**src/rtl/walk_scheduler_if.sv**
```systemverilog
// Wishbone master/slave bundle between walk_scheduler and the
// LED-walker slave port. Names follow the master's point of view.
interface walk_scheduler_if;
    logic        o_cyc;
    logic        o_stb;
    logic        o_we;
    logic        o_addr;
    logic [31:0] o_data;
    logic        i_stall;
    logic        i_ack;
    logic [31:0] i_data;

    modport master (
        output o_cyc, o_stb, o_we, o_addr, o_data,
        input  i_stall, i_ack, i_data
    );

    modport slave (
        input  o_cyc, o_stb, o_we, o_addr, o_data,
        output i_stall, i_ack, i_data
    );
endinterface

```
**src/rtl/walk_scheduler.sv**
```systemverilog
// walk_scheduler: round-robin Wishbone master that starts LED walks
// and polls the walker status register until each walk finishes.
module walk_scheduler #(
    parameter int NREQ     = 4,
    parameter int POLL_GAP = 4,
    parameter int TIMEOUT  = 32
) (
    input  logic            i_clk,
    input  logic            i_reset_n,
    input  logic [NREQ-1:0] i_req,
    walk_scheduler_if.master bus,
    output logic [NREQ-1:0] o_pending,
    output logic [2:0]      o_active,
    output logic            o_busy,
    output logic            o_done,
    output logic            o_err
);
    typedef enum logic [2:0] {
        S_IDLE, S_WR, S_WACK, S_GAP, S_RD, S_RACK
    } state_t;

    state_t            r_state;
    state_t            w_state_nxt;
    logic [NREQ-1:0]   r_pending;
    logic [2:0]        r_ptr;
    logic [2:0]        r_active;
    logic [7:0]        r_cnt;
    logic              r_cyc;
    logic              r_stb;
    logic              r_we;
    logic              r_done;
    logic              r_err;
    logic [31:0]       r_data;

    logic [2*NREQ-1:0] w_dbl;
    logic              w_found;
    logic [3:0]        w_sum;
    logic [2:0]        w_gnt;
    logic              w_grant;
    logic [NREQ-1:0]   w_clr;
    logic              w_done;
    logic              w_err;
    logic              w_tmo;
    logic              w_cnt_clr;
    logic              w_unused;

    assign w_grant   = (r_state == S_IDLE) && w_found;
    assign w_tmo     = (r_cnt == 8'(TIMEOUT - 1));
    assign w_cnt_clr = (w_state_nxt != r_state)
                    && (w_state_nxt != S_WACK)
                    && (w_state_nxt != S_RACK);
    assign w_unused  = ^bus.i_data[31:4];

    // Rotate pending flags by the pointer and pick the first one set.
    always_comb begin
        w_dbl   = {r_pending, r_pending} >> r_ptr;
        w_found = 1'b0;
        w_sum   = '0;
        for (int i = 0; i < NREQ; i++) begin
            if (!w_found && w_dbl[i]) begin
                w_found = 1'b1;
                w_sum   = 4'(r_ptr) + 4'(i);
            end
        end
        w_gnt = (w_sum >= 4'(NREQ)) ? 3'(w_sum - 4'(NREQ)) : 3'(w_sum);
    end

    // One-hot clear mask for the flag being granted this cycle.
    always_comb begin
        w_clr = '0;
        for (int k = 0; k < NREQ; k++) begin
            w_clr[k] = w_grant && (w_gnt == 3'(k));
        end
    end

    // Next-state logic: write, wait ack, gap, poll, repeat until idle.
    always_comb begin
        w_state_nxt = r_state;
        w_done      = 1'b0;
        w_err       = 1'b0;
        unique case (r_state)
            S_IDLE: begin
                if (w_found) w_state_nxt = S_WR;
            end
            S_WR: begin
                if (!bus.i_stall) begin
                    w_state_nxt = S_WACK;
                end else if (w_tmo) begin
                    w_state_nxt = S_IDLE;
                    w_err       = 1'b1;
                end
            end
            S_WACK: begin
                if (bus.i_ack) begin
                    w_state_nxt = S_GAP;
                end else if (w_tmo) begin
                    w_state_nxt = S_IDLE;
                    w_err       = 1'b1;
                end
            end
            S_GAP: begin
                if (r_cnt == 8'(POLL_GAP - 1)) w_state_nxt = S_RD;
            end
            S_RD: begin
                if (!bus.i_stall) begin
                    w_state_nxt = S_RACK;
                end else if (w_tmo) begin
                    w_state_nxt = S_IDLE;
                    w_err       = 1'b1;
                end
            end
            S_RACK: begin
                if (bus.i_ack) begin
                    if (bus.i_data[3:0] == 4'd0) begin
                        w_state_nxt = S_IDLE;
                        w_done      = 1'b1;
                    end else begin
                        w_state_nxt = S_GAP;
                    end
                end else if (w_tmo) begin
                    w_state_nxt = S_IDLE;
                    w_err       = 1'b1;
                end
            end
            default: w_state_nxt = S_IDLE;
        endcase
    end

    // State register.
    always_ff @(posedge i_clk) begin
        if (!i_reset_n) r_state <= S_IDLE;
        else            r_state <= w_state_nxt;
    end

    // Pending flags, arbitration pointer, counter and registered bus outputs.
    always_ff @(posedge i_clk) begin
        if (!i_reset_n) begin
            r_pending <= '0;
            r_ptr     <= '0;
            r_active  <= '0;
            r_cnt     <= '0;
            r_cyc     <= 1'b0;
            r_stb     <= 1'b0;
            r_we      <= 1'b0;
            r_done    <= 1'b0;
            r_err     <= 1'b0;
            r_data    <= '0;
        end else begin
            r_pending <= (r_pending & ~w_clr) | i_req;
            if (w_cnt_clr || w_state_nxt == S_IDLE) r_cnt <= '0;
            else                                    r_cnt <= r_cnt + 8'd1;
            if (w_grant) begin
                r_active <= w_gnt;
                r_data   <= {29'd0, w_gnt};
                r_ptr    <= (w_gnt == 3'(NREQ - 1)) ? 3'd0 : w_gnt + 3'd1;
            end
            r_cyc  <= (w_state_nxt == S_WR) || (w_state_nxt == S_WACK)
                   || (w_state_nxt == S_RD) || (w_state_nxt == S_RACK);
            r_stb  <= (w_state_nxt == S_WR) || (w_state_nxt == S_RD);
            r_we   <= (w_state_nxt == S_WR) || (w_state_nxt == S_WACK);
            r_done <= w_done;
            r_err  <= w_err;
        end
    end

    assign bus.o_cyc  = r_cyc;
    assign bus.o_stb  = r_stb;
    assign bus.o_we   = r_we;
    assign bus.o_addr = 1'b0;
    assign bus.o_data = r_data;
    assign o_pending  = r_pending;
    assign o_active   = r_active;
    assign o_busy     = (r_state != S_IDLE);
    assign o_done     = r_done;
    assign o_err      = r_err;
endmodule

```
**src/flat_wrapper.sv**
```systemverilog
// flat-port wrapper written by rule: the top's interface ports become plain ports
module walk_scheduler_flat 
#(
    parameter int NREQ     = 4,
    parameter int POLL_GAP = 4,
    parameter int TIMEOUT  = 32
)
  (i_clk, i_reset_n, i_req, o_pending, o_active, o_busy, o_done, o_err, bus_o_cyc, bus_o_stb, bus_o_we, bus_o_addr, bus_o_data, bus_i_stall, bus_i_ack, bus_i_data);
  walk_scheduler_if bus_i ();
  input  logic i_clk;
  input  logic i_reset_n;
  input  logic [NREQ-1:0] i_req;
  output logic [NREQ-1:0] o_pending;
  output logic [2:0] o_active;
  output logic o_busy;
  output logic o_done;
  output logic o_err;
  output wire logic [$bits(bus_i.o_cyc)-1:0] bus_o_cyc;
  output wire logic [$bits(bus_i.o_stb)-1:0] bus_o_stb;
  output wire logic [$bits(bus_i.o_we)-1:0] bus_o_we;
  output wire logic [$bits(bus_i.o_addr)-1:0] bus_o_addr;
  output wire logic [$bits(bus_i.o_data)-1:0] bus_o_data;
  input wire logic [$bits(bus_i.i_stall)-1:0] bus_i_stall;
  input wire logic [$bits(bus_i.i_ack)-1:0] bus_i_ack;
  input wire logic [$bits(bus_i.i_data)-1:0] bus_i_data;
  assign bus_o_cyc = bus_i.o_cyc;
  assign bus_o_stb = bus_i.o_stb;
  assign bus_o_we = bus_i.o_we;
  assign bus_o_addr = bus_i.o_addr;
  assign bus_o_data = bus_i.o_data;
  assign bus_i.i_stall = bus_i_stall;
  assign bus_i.i_ack = bus_i_ack;
  assign bus_i.i_data = bus_i_data;
  walk_scheduler #(.NREQ(NREQ), .POLL_GAP(POLL_GAP), .TIMEOUT(TIMEOUT)) u_core (.i_clk(i_clk), .i_reset_n(i_reset_n), .i_req(i_req), .bus(bus_i), .o_pending(o_pending), .o_active(o_active), .o_busy(o_busy), .o_done(o_done), .o_err(o_err));
endmodule
```
**config.mk**
```make
export PLATFORM = asap7
export DESIGN_NAME = walk_scheduler_flat
export DESIGN_NICKNAME = d
export VERILOG_FILES = /design/src/rtl/walk_scheduler_if.sv /design/src/rtl/walk_scheduler.sv /design/src/flat_wrapper.sv
export SDC_FILE = /design/constraint.sdc
export NUM_CORES = 1
export LEC_CHECK = 0
export BUFFER_PORTS_ARGS = -buffer_cell BUFx2_ASAP7_75t_R
export CAP_MARGIN = 0
export CORE_MARGIN = 1.2
export CORE_UTILIZATION = 25
export CORNER = TC
export CTS_BUF_LIST = BUFx8_ASAP7_75t_R BUFx16f_ASAP7_75t_R
export CTS_CLUSTER_SIZE = 30
export DETAILED_ROUTE_END_ITERATION = 12
export PLACE_DENSITY = 0.52
export SLEW_MARGIN = 30
export SYNTH_ARGS = -nofsm -noshare
export SYNTH_HDL_FRONTEND = slang
export SYNTH_SLANG_ARGS = --single-unit
```
**constraint.sdc**
```tcl
# times in ps, capacitances in fF
create_clock -name i_clk -period 502 [get_ports i_clk]
set_clock_uncertainty 15 [all_clocks]
set_input_delay 75.3 -clock i_clk [delete_from_list [all_inputs] [get_ports i_clk]]
set_output_delay 75.3 -clock i_clk [all_outputs]
set_load 10 [all_outputs]
```
[Word-level counts from Yosys, hierarchy flattened]
Index checks and enable logic that the tools add are counted.
Cells by class
  $add $sub $neg: 6
  magnitude comparators: 1
  equality and inequality tests: 17
  shift-type cells: 1
  mux-type cells: 24
  bitwise gates (word level): 4
  reduce and logical (&&, ||, !) cells: 27
Operator list (number)
  $mux W3: 10
  $pmux W3 S6: 1
  $eq A3 B2 Y1 const B: 5
  $eq A3 B3 Y1 const B: 4
  $mux W4: 3
  $logic_and A1 B1 Y1: 10
  $eq A3 B1 Y1 const B: 3
  $logic_not A3 Y1: 3
  $add A3 B2 Y4 const B: 2
  $add A8 B1 Y8 const B: 1
  $eq A8 B2 Y1 const B: 1
  $eq A8 B5 Y1 const B: 1
  $mux W1: 8
  $shr A8 B3 Y4: 1
  $reduce_or A2 Y1: 3
  $logic_or A1 B1 Y1: 5
  $add A3 B1 Y4 const B: 1
  $and A4 B4 Y4: 1
  $ge A4 B3 Y1 const B: 1
  $logic_not A4 Y1: 1
  $not A4 Y4: 1
  $or A4 B4 Y4: 1
  $add A3 B1 Y3 const B: 1
  $logic_not A1 Y1: 3
  9 further kinds: 9
Storage, ports and cells
  register bits after elaboration: 26
  bits of input ports: 40
  output and inout bits: 46
  logic and storage cells: 90

[Logic depth before layout (Yosys ltp)]
Gate-level depths: netlist (run 1).
  depth in word-level cells: 18
  gate-level depth with buffers: 9
  depth with buffers taken out: 7

[Least setup slack after synthesis (run 1)]
Ideal clock, no wire load.
  path kind: register to register
  start point: register u_core.r_state[2]
  end point: register u_core.r_cnt[0]
  setup time: 5.3 ps
  arrival time: 347.7 ps
  slack: 134.0 ps
  cell stages (with the launch flop): 10
  buffers on the path: 2
  clock period less this slack: 368.0 ps
  cells stage by stage: DFFHQNx1 > BUFx3 > AND2x2 > NAND2x1 > NOR2x1 > AO21x1 > OR3x1 > AO32x1 > BUFx6f > AND3x2
On the way
  word-level cells in the longest chain between the ends: 8
  elaborated cells on any way between the ends: 22
Ends and longest elaborated chain
  start: declaration: RTL line walk_scheduler.sv:22  | state_t r_state;
  start signal: assignment: RTL line walk_scheduler.sv:132  | else r_state <= w_state_nxt;
  $mux W3
  $mux W3, on equally long branches
  $pmux W3 S6: RTL line walk_scheduler.sv:81  | unique case (r_state)
  $ne A3 B3 Y1 / $ne A3 B2 Y1 (equally long branches): RTL line walk_scheduler.sv:49, walk_scheduler.sv:50
  $logic_and A1 B1 Y1: RTL line walk_scheduler.sv:50  | && (w_state_nxt != S_WACK)
  $logic_and A1 B1 Y1: RTL line walk_scheduler.sv:51  | && (w_state_nxt != S_RACK);
  $logic_or A1 B1 Y1 (*): RTL line walk_scheduler.sv:150  | if (w_cnt_clr || w_state_nxt == S_IDLE) r_cnt <= '0;
  $reduce_or A2 Y1 (no line) (*)
  end signal: assignment: RTL line walk_scheduler.sv:151  | else r_cnt <= r_cnt + 8'd1;
  end: declaration: RTL line walk_scheduler.sv:27  | logic [7:0] r_cnt;
Every way passes the cells marked *; elsewhere a longest branch is shown, timed or not.
A chain may end at the register's enable or synchronous reset.

[Worst setup path after layout (run 1)]
  start point: register u_core.r_cnt[2]
  end point: register u_core.r_cnt[6]
On the way
  word-level cells in the longest chain between the ends: 9
  elaborated cells on any way between the ends: 18
Ends and longest elaborated chain
  $eq A8 B5 Y1: RTL line walk_scheduler.sv:48  | assign w_tmo = (r_cnt == 8'(TIMEOUT - 1));
  $mux W3
  $mux W3, on equally long branches
  $pmux W3 S6: RTL line walk_scheduler.sv:81
  $ne A3 B3 Y1 / $ne A3 B2 Y1 (equally long branches): RTL line walk_scheduler.sv:49, walk_scheduler.sv:50
  $logic_and A1 B1 Y1: RTL line walk_scheduler.sv:50
  $logic_and A1 B1 Y1: RTL line walk_scheduler.sv:51
  $logic_or A1 B1 Y1: RTL line walk_scheduler.sv:150
  $reduce_or A2 Y1 (no line)
Parallel ways exist; a longest one is shown, timed or not.

==> summary.md, run 1 <==
| Metric | Value |
|---|---|
| Status | finished clean |
| Synth cell types | 33 |
| CTS sink cnt | 24 |
| Largest area contributor in the netlist | DFFHQNx1 |
| Most common cell in the netlist | BUFx2 |
| RePlAce Congestion | 0.551 |
| First DRT Iteration DRCs | 33 |
| Critical Path RT | 522 ps |
| Initial core utilization | 25.8% |
| First-pass DRT Iterations | 3 |
| Worst-path clk slew | 18 ps |
| R2R setup slack | 110 ps |
| Clock tree from TritonCTS | done |
| Area Overhead vs Synth | 12.5% |
| Port Buffer Count | 25 |
| Setup TNS | 0 ps |
| Worst hold path class | in2reg |
| Final period util | 78.2% |
| GR Overflow Total | 0 |
| Sw Ratio | 41.7% |
| Num CTS Buffers | 3 |
| First-pass GRT wire length | 642 microns |
| Int Pwr | 0.118 mW |
| Worst Setup End Kind | flip-flop |
| Ant diodes | 0 |
| Switching power | 0.0842 mW |
| CTS max path bufs | 2 |
| Comb pwr share | 43.5% |
| Largest net degree at the start of global routing | 23 |
| Die area | 139 sq um |
| Tot GR Track Use | 3.53% |
| Sequential fraction of the synthesis area | 31.9% |
| Synth top area cells | DFFHQNx1 (32%), BUFx2 (12%), AND2x2 (6.0%) |
| Gate Count Post-Synth | 191 |
| Clock Latency Late Sink | approximately 47 ps |
| Asr flop ratio synth | 0% |
| Post-CTS setup buffer count | 0 |
| M2 WL | 146 microns |
| Final hold slack | 36.9 ps |
| Crit path kind | reg2reg |
| Crit path time final | 392 ps |
| Post-synth top area share | 31.9% |
| Wire length on M3 | 174 microns |
| Slew headroom | 75.7% |
| I/O pin total | 86 |
| Layout cell share with drive strength beyond 1 | 39.6% |
| RSZ-0062 raised after global routing | no |
| Fillcell total | 421 |
| Fin worst setup slack | 110 ps |
| Peak VDD IR | ~0.0013 V |
| Post-route antenna net violation count | 0 |
| YS warnings | 1 |
| Layout Nets | 253 |
| Slew @ Worst Pin | 77.7 ps |
| Core Region | 85.3 sq um |
| Pwr Density | 8180 nW/um^2 |
| DR WL M4 | around 45 microns |
| Startpoint types | flip-flop |
| Avg Vias per Cell | 5.37 |
| Row cnt | 34 |
| Root Driver | BUFx8 |
| Ys flop type | DFFHQNx1 |
| Clock Power Share | 20.0% |
| Pre-CTS WS | 109 ps |
| Final setup viols | 0 |
| Post-CTS sizing | 0 |
| Number of global-route vias before repair | 1,494 |
| DR vias | 1,504 |
| Synth Cell Area | approximately 22 sq um |
| Die W | about 12 microns |
| Synth cell count leaders | BUFx2 (36), DFFHQNx1 (24), INVx1 (22) |
| Max FO, Critical Path | 8 |
| Synth Register Bits | 24 |
| # DRC | 0 |
| DR WL/cell | 1.44 microns |
| Total power | 0.202 mW |
| # hold bufs at CTS | 0 |
| Die H | ~12 microns |
| Post-Syn Area per Cell | 0.115 sq um |
| Static leakage | between 15 and 20 nW |
| Seq pwr share | around 37% |
| Worst Path Arrival | 412 ps |
| Final Instance Area | 24.7 sq um |
| Max-slew violations | 0 |
| Post-Route WL | between 400 and 500 microns |
| Max-cap violations | 0 |
| Fmax | 2550 MHz |
| Htree depth | 1 |
| Final hold violation count | 0 |
| Hpwl dp | 320 microns |
| Placed inst area | 24.1 sq um |
-- per-layer routing --
metal | track usage, % | share of wire [%]
M7 | 0 | 0
M6 | 0 | 0
M5 | 2.16 | 9.2
M4 | 1.72 | 11
M3 | 6.49 | 43
M2 | 7.08 | 36
-- worst max-delay path, stage by stage (launching register included) --
cell and delay, ps:
DFFHQNx1 71, OR5x1 80, OA211x2 48, AOI221x1 24, AND2x2 30, AO21x1 19, AO32x1 46, AND4x2 44
-- through the flow --
| step | utilization [%] | std cells |
|---|---|---|
| 6_report | 29.0 | 280 |
| 5_1_grt | 29.0 | 280 |
| 3_5_place_dp | 28.3 | 276 |
| 3_3_place_gp | 28.3 | 276 |
| 4_1_cts | 29.0 | 280 |
| 2_1_floorplan | - | 222 |
-- flip-flops by register name, indices dropped and copies added (netlist names) --
| name | flops |
|---|---|
| u_core.r_cnt | 8 |
| u_core.o_done | 1 |
| u_core.o_active | 2 |
| u_core.bus.o_we | 1 |
| u_core.r_state | 3 |
| u_core.bus.o_stb | 1 |
| u_core.o_err | 1 |
| u_core.bus.o_cyc | 1 |
| u_core.r_ptr | 2 |
| u_core.o_pending | 4 |
-- worst paths after layout --
check,from,end,cells after the start
min reg2reg,u_core.r_cnt[0]$_SDFF_PP0_,u_core.r_cnt[0]$_SDFF_PP0_,1
max,u_core.r_cnt[2]$_SDFF_PP0_,u_core.r_cnt[6]$_SDFF_PP0_,7
max reg2reg,u_core.r_cnt[2]$_SDFF_PP0_,u_core.r_cnt[6]$_SDFF_PP0_,7
min,i_req[1],u_core.o_pending[1]$_SDFF_PN0_,2
-- cell usage in the layout (no fill, tap or decap), types with 4 or more instances in the layout --
master / Yosys / routed
AND2x2: 15 / 15
AND3x1: 4 / 4
AND3x2: 5 / 5
AND4x2: 4 / 4
AO21x1: 6 / 6
AOI21x1: 5 / 5
BUFx2: 36 / 25
DFFHQNx1: 24 / 24
INVx1: 22 / 22
NAND2x1: 9 / 9
NOR2x1: 7 / 7
OA211x2: 5 / 5
OA21x2: 12 / 12
OR2x2: 5 / 5
OR3x1: 6 / 6
TIELOx1: 1 / 32
-- kinds of logic (layout without fill, tap and decap cells) --
family          after synthesis  after routing  synth area share [%]
compound gates               38             38                  19.8
xor+xnor                      5              5                  3.65
buf+inv                      61             51                  18.0
flops                        24             24                  31.9
other cells                   1             32                 0.199
simple gates                 62             62                  26.5
-- area by class of cell --
cell class	instances	area [sq um]	share of cell area (%)
clock buffer	3	0.525	2.12
clock inverter	1	0.0729	0.295
inverter	22	0.962	3.89
multi-input combinational	105	11.0	44.3
sequential	24	7.00	28.3
tap	68	1.98	8.02
tie	32	1.40	5.66
timing repair buffer	25	1.82	7.37
-- power by group through the flow --
stage	logic [mW]	clock network, mW	registers, mW
global route	0.0916	0.0424	0.0745
detailed placement	0.0880	0	0.0759
floorplan	0.0854	0	0.0749
CTS	0.0882	0.0408	0.0739
global placement	0.0882	0	0.0761
finish	0.0879	0.0404	0.0740
Note: power is estimated with default switching activity, not from simulation.
==> inputs of run 2 (changes only) <==
PLACE_DENSITY = 0.53   (was 0.52)
clock period = 337 ps   (was 502 ps; I/O delays follow)
==> summary.md, run 2 (synthesis gave the netlist of run 1 again) <==
| Metric | Value |
|---|---|
| Max-slew violations | 0 |
| Clock tree from TritonCTS | done |
| Die W | 11.8 microns |
| RSZ-0062 raised after global routing | yes |
| Worst hold path class | in2reg |
| Crit path time final | 331 ps |
| Htree depth | 1 |
| Slew headroom | 75.6% |
| Delay-heaviest family, CP | compound AO/OA/AOI/OAI gates |
| Die H | between 10 and 15 microns |
| DR WL/cell | 1.39 microns |
| DR vias | 1,639 |
| RePlAce Congestion | about 0.56 |
| Pre-CTS WS | -10.1 ps |
| Tot GR Track Use | 3.59% |
| I/O pin total | 86 |
| Die area | 139 sq um |
| Pwr Density | between 10,000 and 15,000 nW/um^2 |
| Layout Nets | 277 |
| Crit path kind | reg2reg |
| Fmax | 3020 MHz |
| RR Endpoint | u_core.r_cnt[6]$_SDFF_PP0_ |
| Avg Vias per Cell | about 5.4 |
| First-pass GRT wire length | approximately 650 microns |
| Sw Ratio | 39.5% |
| Final hold slack | between 10 and 15 ps |
| Post-route antenna net violation count | 0 |
| Slew @ Worst Pin | around 78 ps |
| Post-Route WL | 422 microns |
| GR Overflow Total | 0 |
| Critical Path RT | around 370 ps |
| R2R depth | 8 |
| Int Pwr | a little under 0.2 mW |
| Max reg flops | 8 |
| CTS sink cnt | 24 |
| Final period util | 98.2% |
| Register Area | 7.00 sq um |
| CP peak stage delay | around 57 ps |
| Area Overhead vs Synth | 22.9% |
| Buf+Inv Stages, Crit Path | 1 |
| Crit path from | u_core.r_cnt[1]$_SDFF_PP0_ |
| Setup crit end | u_core.r_cnt[6]$_SDFF_PP0_ |
| Peak VDD IR | between 0.002 and 0.003 V |
| Clock Power Share | roughly a fifth |
| Number of global-route vias before repair | 1,519 |
| Initial core utilization | 25.8% |
| Multi-input logic area | 11.0 sq um |
| Status | finished clean |
| Worst Hold Depth | 2 |
| Comb pwr share | 45.3% |
| Final setup viols | 0 |
| First-pass DRT Iterations | 2 |
| Commonest non-fill, non-tap cells in the layout | TIELOx1 (32), BUFx2 (25), BUFx3 (24), DFFHQNx1 (24), INVx1 (22) |
| Crit path max-delay cell type | OR5x1 |
| Final hold violation count | 0 |
| Worst Path Arrival | around 360 ps |
| Root Driver | BUFx8 |
| # DRC | 0 |
| Max-cap violations | 0 |
| R2R setup slack | 6 ps |
| Port Buffer Count | 25 |
| Num CTS Buffers | 3 |
| Seq pwr share | 33.7% |
| Worst-path clk slew | 19 ps |
| Worst Setup End Kind | flip-flop |
| Critical Path Stages | 8 |
| Worst r2r src | u_core.r_cnt[1]$_SDFF_PP0_ |
| Fillcell total | 428 |
| Largest net degree at the start of global routing | 23 |
| Hpwl dp | 344 microns |
| Clock Latency Late Sink | 47 ps |
| Commonest non-fill, non-tap cell in the layout | TIELOx1 |
| CTS max path bufs | 2 |
| CP Cell Sequence | OR5x1 -> BUFx3 -> OR2x2 -> OA211x2 -> AO21x1 -> AO21x1 -> AO32x2 -> AND4x2 |
| # hold bufs at CTS | 0 |
| Static leakage | about 25 nW |
| Fin worst setup slack | 5.93 ps |
| Layout cell share with drive strength beyond 1 | 46.6% |
| Switching power | between 0.1 and 0.15 mW |
| First DRT Iteration DRCs | 18 |
| Finished Core Util | between 30% and 40% |
| Row cnt | 34 |
| Largest Register | u_core.r_cnt |
| Startpoint types | flip-flop |
| Core Region | ~85 sq um |
| Ant diodes | 0 |
| Cell mode on critical path | AO21x1 |
| Max FO, Critical Path | 8 |
| Setup TNS | 0 ps |
==> run 2: changes by cell type in the layout (fill, tap and decap cells not counted) <==
cell / before / now
BUFx3: 0 / 24
AO32x1: 1 / 0
AO32x2: 0 / 1
BUFx8: 3 / 4
INVx3: 1 / 0
NOR2x1: 7 / 6
NOR2x2: 0 / 1
==> run 2: area by class of cell <==
cell class | instances | share of cell area, %
tie cells | 32 | 5.18
repair buffers | 49 | 14.5
clock buffers | 4 | 2.59
multi-input cells | 105 | 40.9
flip-flops and latches | 24 | 25.9
well taps | 68 | 7.34
inverters | 22 | 3.56
==> run 2: worst reg2reg max path, stage by stage, from the launching register on <==
cell and delay [ps]:
DFFHQNx1 55, OR5x1 57, BUFx3 24, OR2x2 23, OA211x2 33, AO21x1 26
AO21x1 22, AO32x2 47, AND4x2 27
==> run 2: routing by layer <==
metal  track usage (%)  vias up  wire length [microns]
M1                   -      666                      -
M2                7.83      847                    166
M3                6.04       97                    171
M4                2.15       29                     54
M5                1.77        0                     30
M6                   0        0                      0
M7                   0        -                      0
==> run 2: power groups by stage <==
stage	Combinational (mW)	Clock, mW	Sequential, mW
2_1_floorplan	0.128	0	0.112
3_3_place_gp	0.144	0	0.111
3_5_place_dp	0.144	0	0.111
4_1_cts	0.145	0.0686	0.108
5_1_grt	0.151	0.0712	0.108
6_report	0.145	0.0669	0.108
==> run 2: per-stage QoR <==
step	power [mW]	instances	instance area, sq um
after detailed placement	0.255	297	26.0
after CTS	0.322	303	26.9
after global placement	0.256	297	26.0
final	0.319	304	27.0
after floorplan	0.240	222	23.4
after global routing	0.330	304	27.0
==> run 2: worst min-delay path by stage <==
stage / from / end / slack [ps]
4_1_cts: i_req[3] / u_core.o_pending[3]$_SDFF_PN0_ / 12
2_1_floorplan: i_reset_n / u_core.r_state[1]$_SDFF_PN0_ / 44
3_5_place_dp: u_core.r_cnt[2]$_SDFF_PP0_ / u_core.r_cnt[3]$_SDFF_PP0_ / 57
6_report: i_req[3] / u_core.o_pending[3]$_SDFF_PN0_ / 11
5_1_grt: i_req[3] / u_core.o_pending[3]$_SDFF_PN0_ / 10
3_3_place_gp: u_core.r_cnt[2]$_SDFF_PP0_ / u_core.r_cnt[3]$_SDFF_PP0_ / 58
==> run 2: what timing repair did <==
item,CTS,global route
resized for setup,1,0
setup buffers,2,1
endpoints found under the setup margin,8,8
pin swaps,2,6
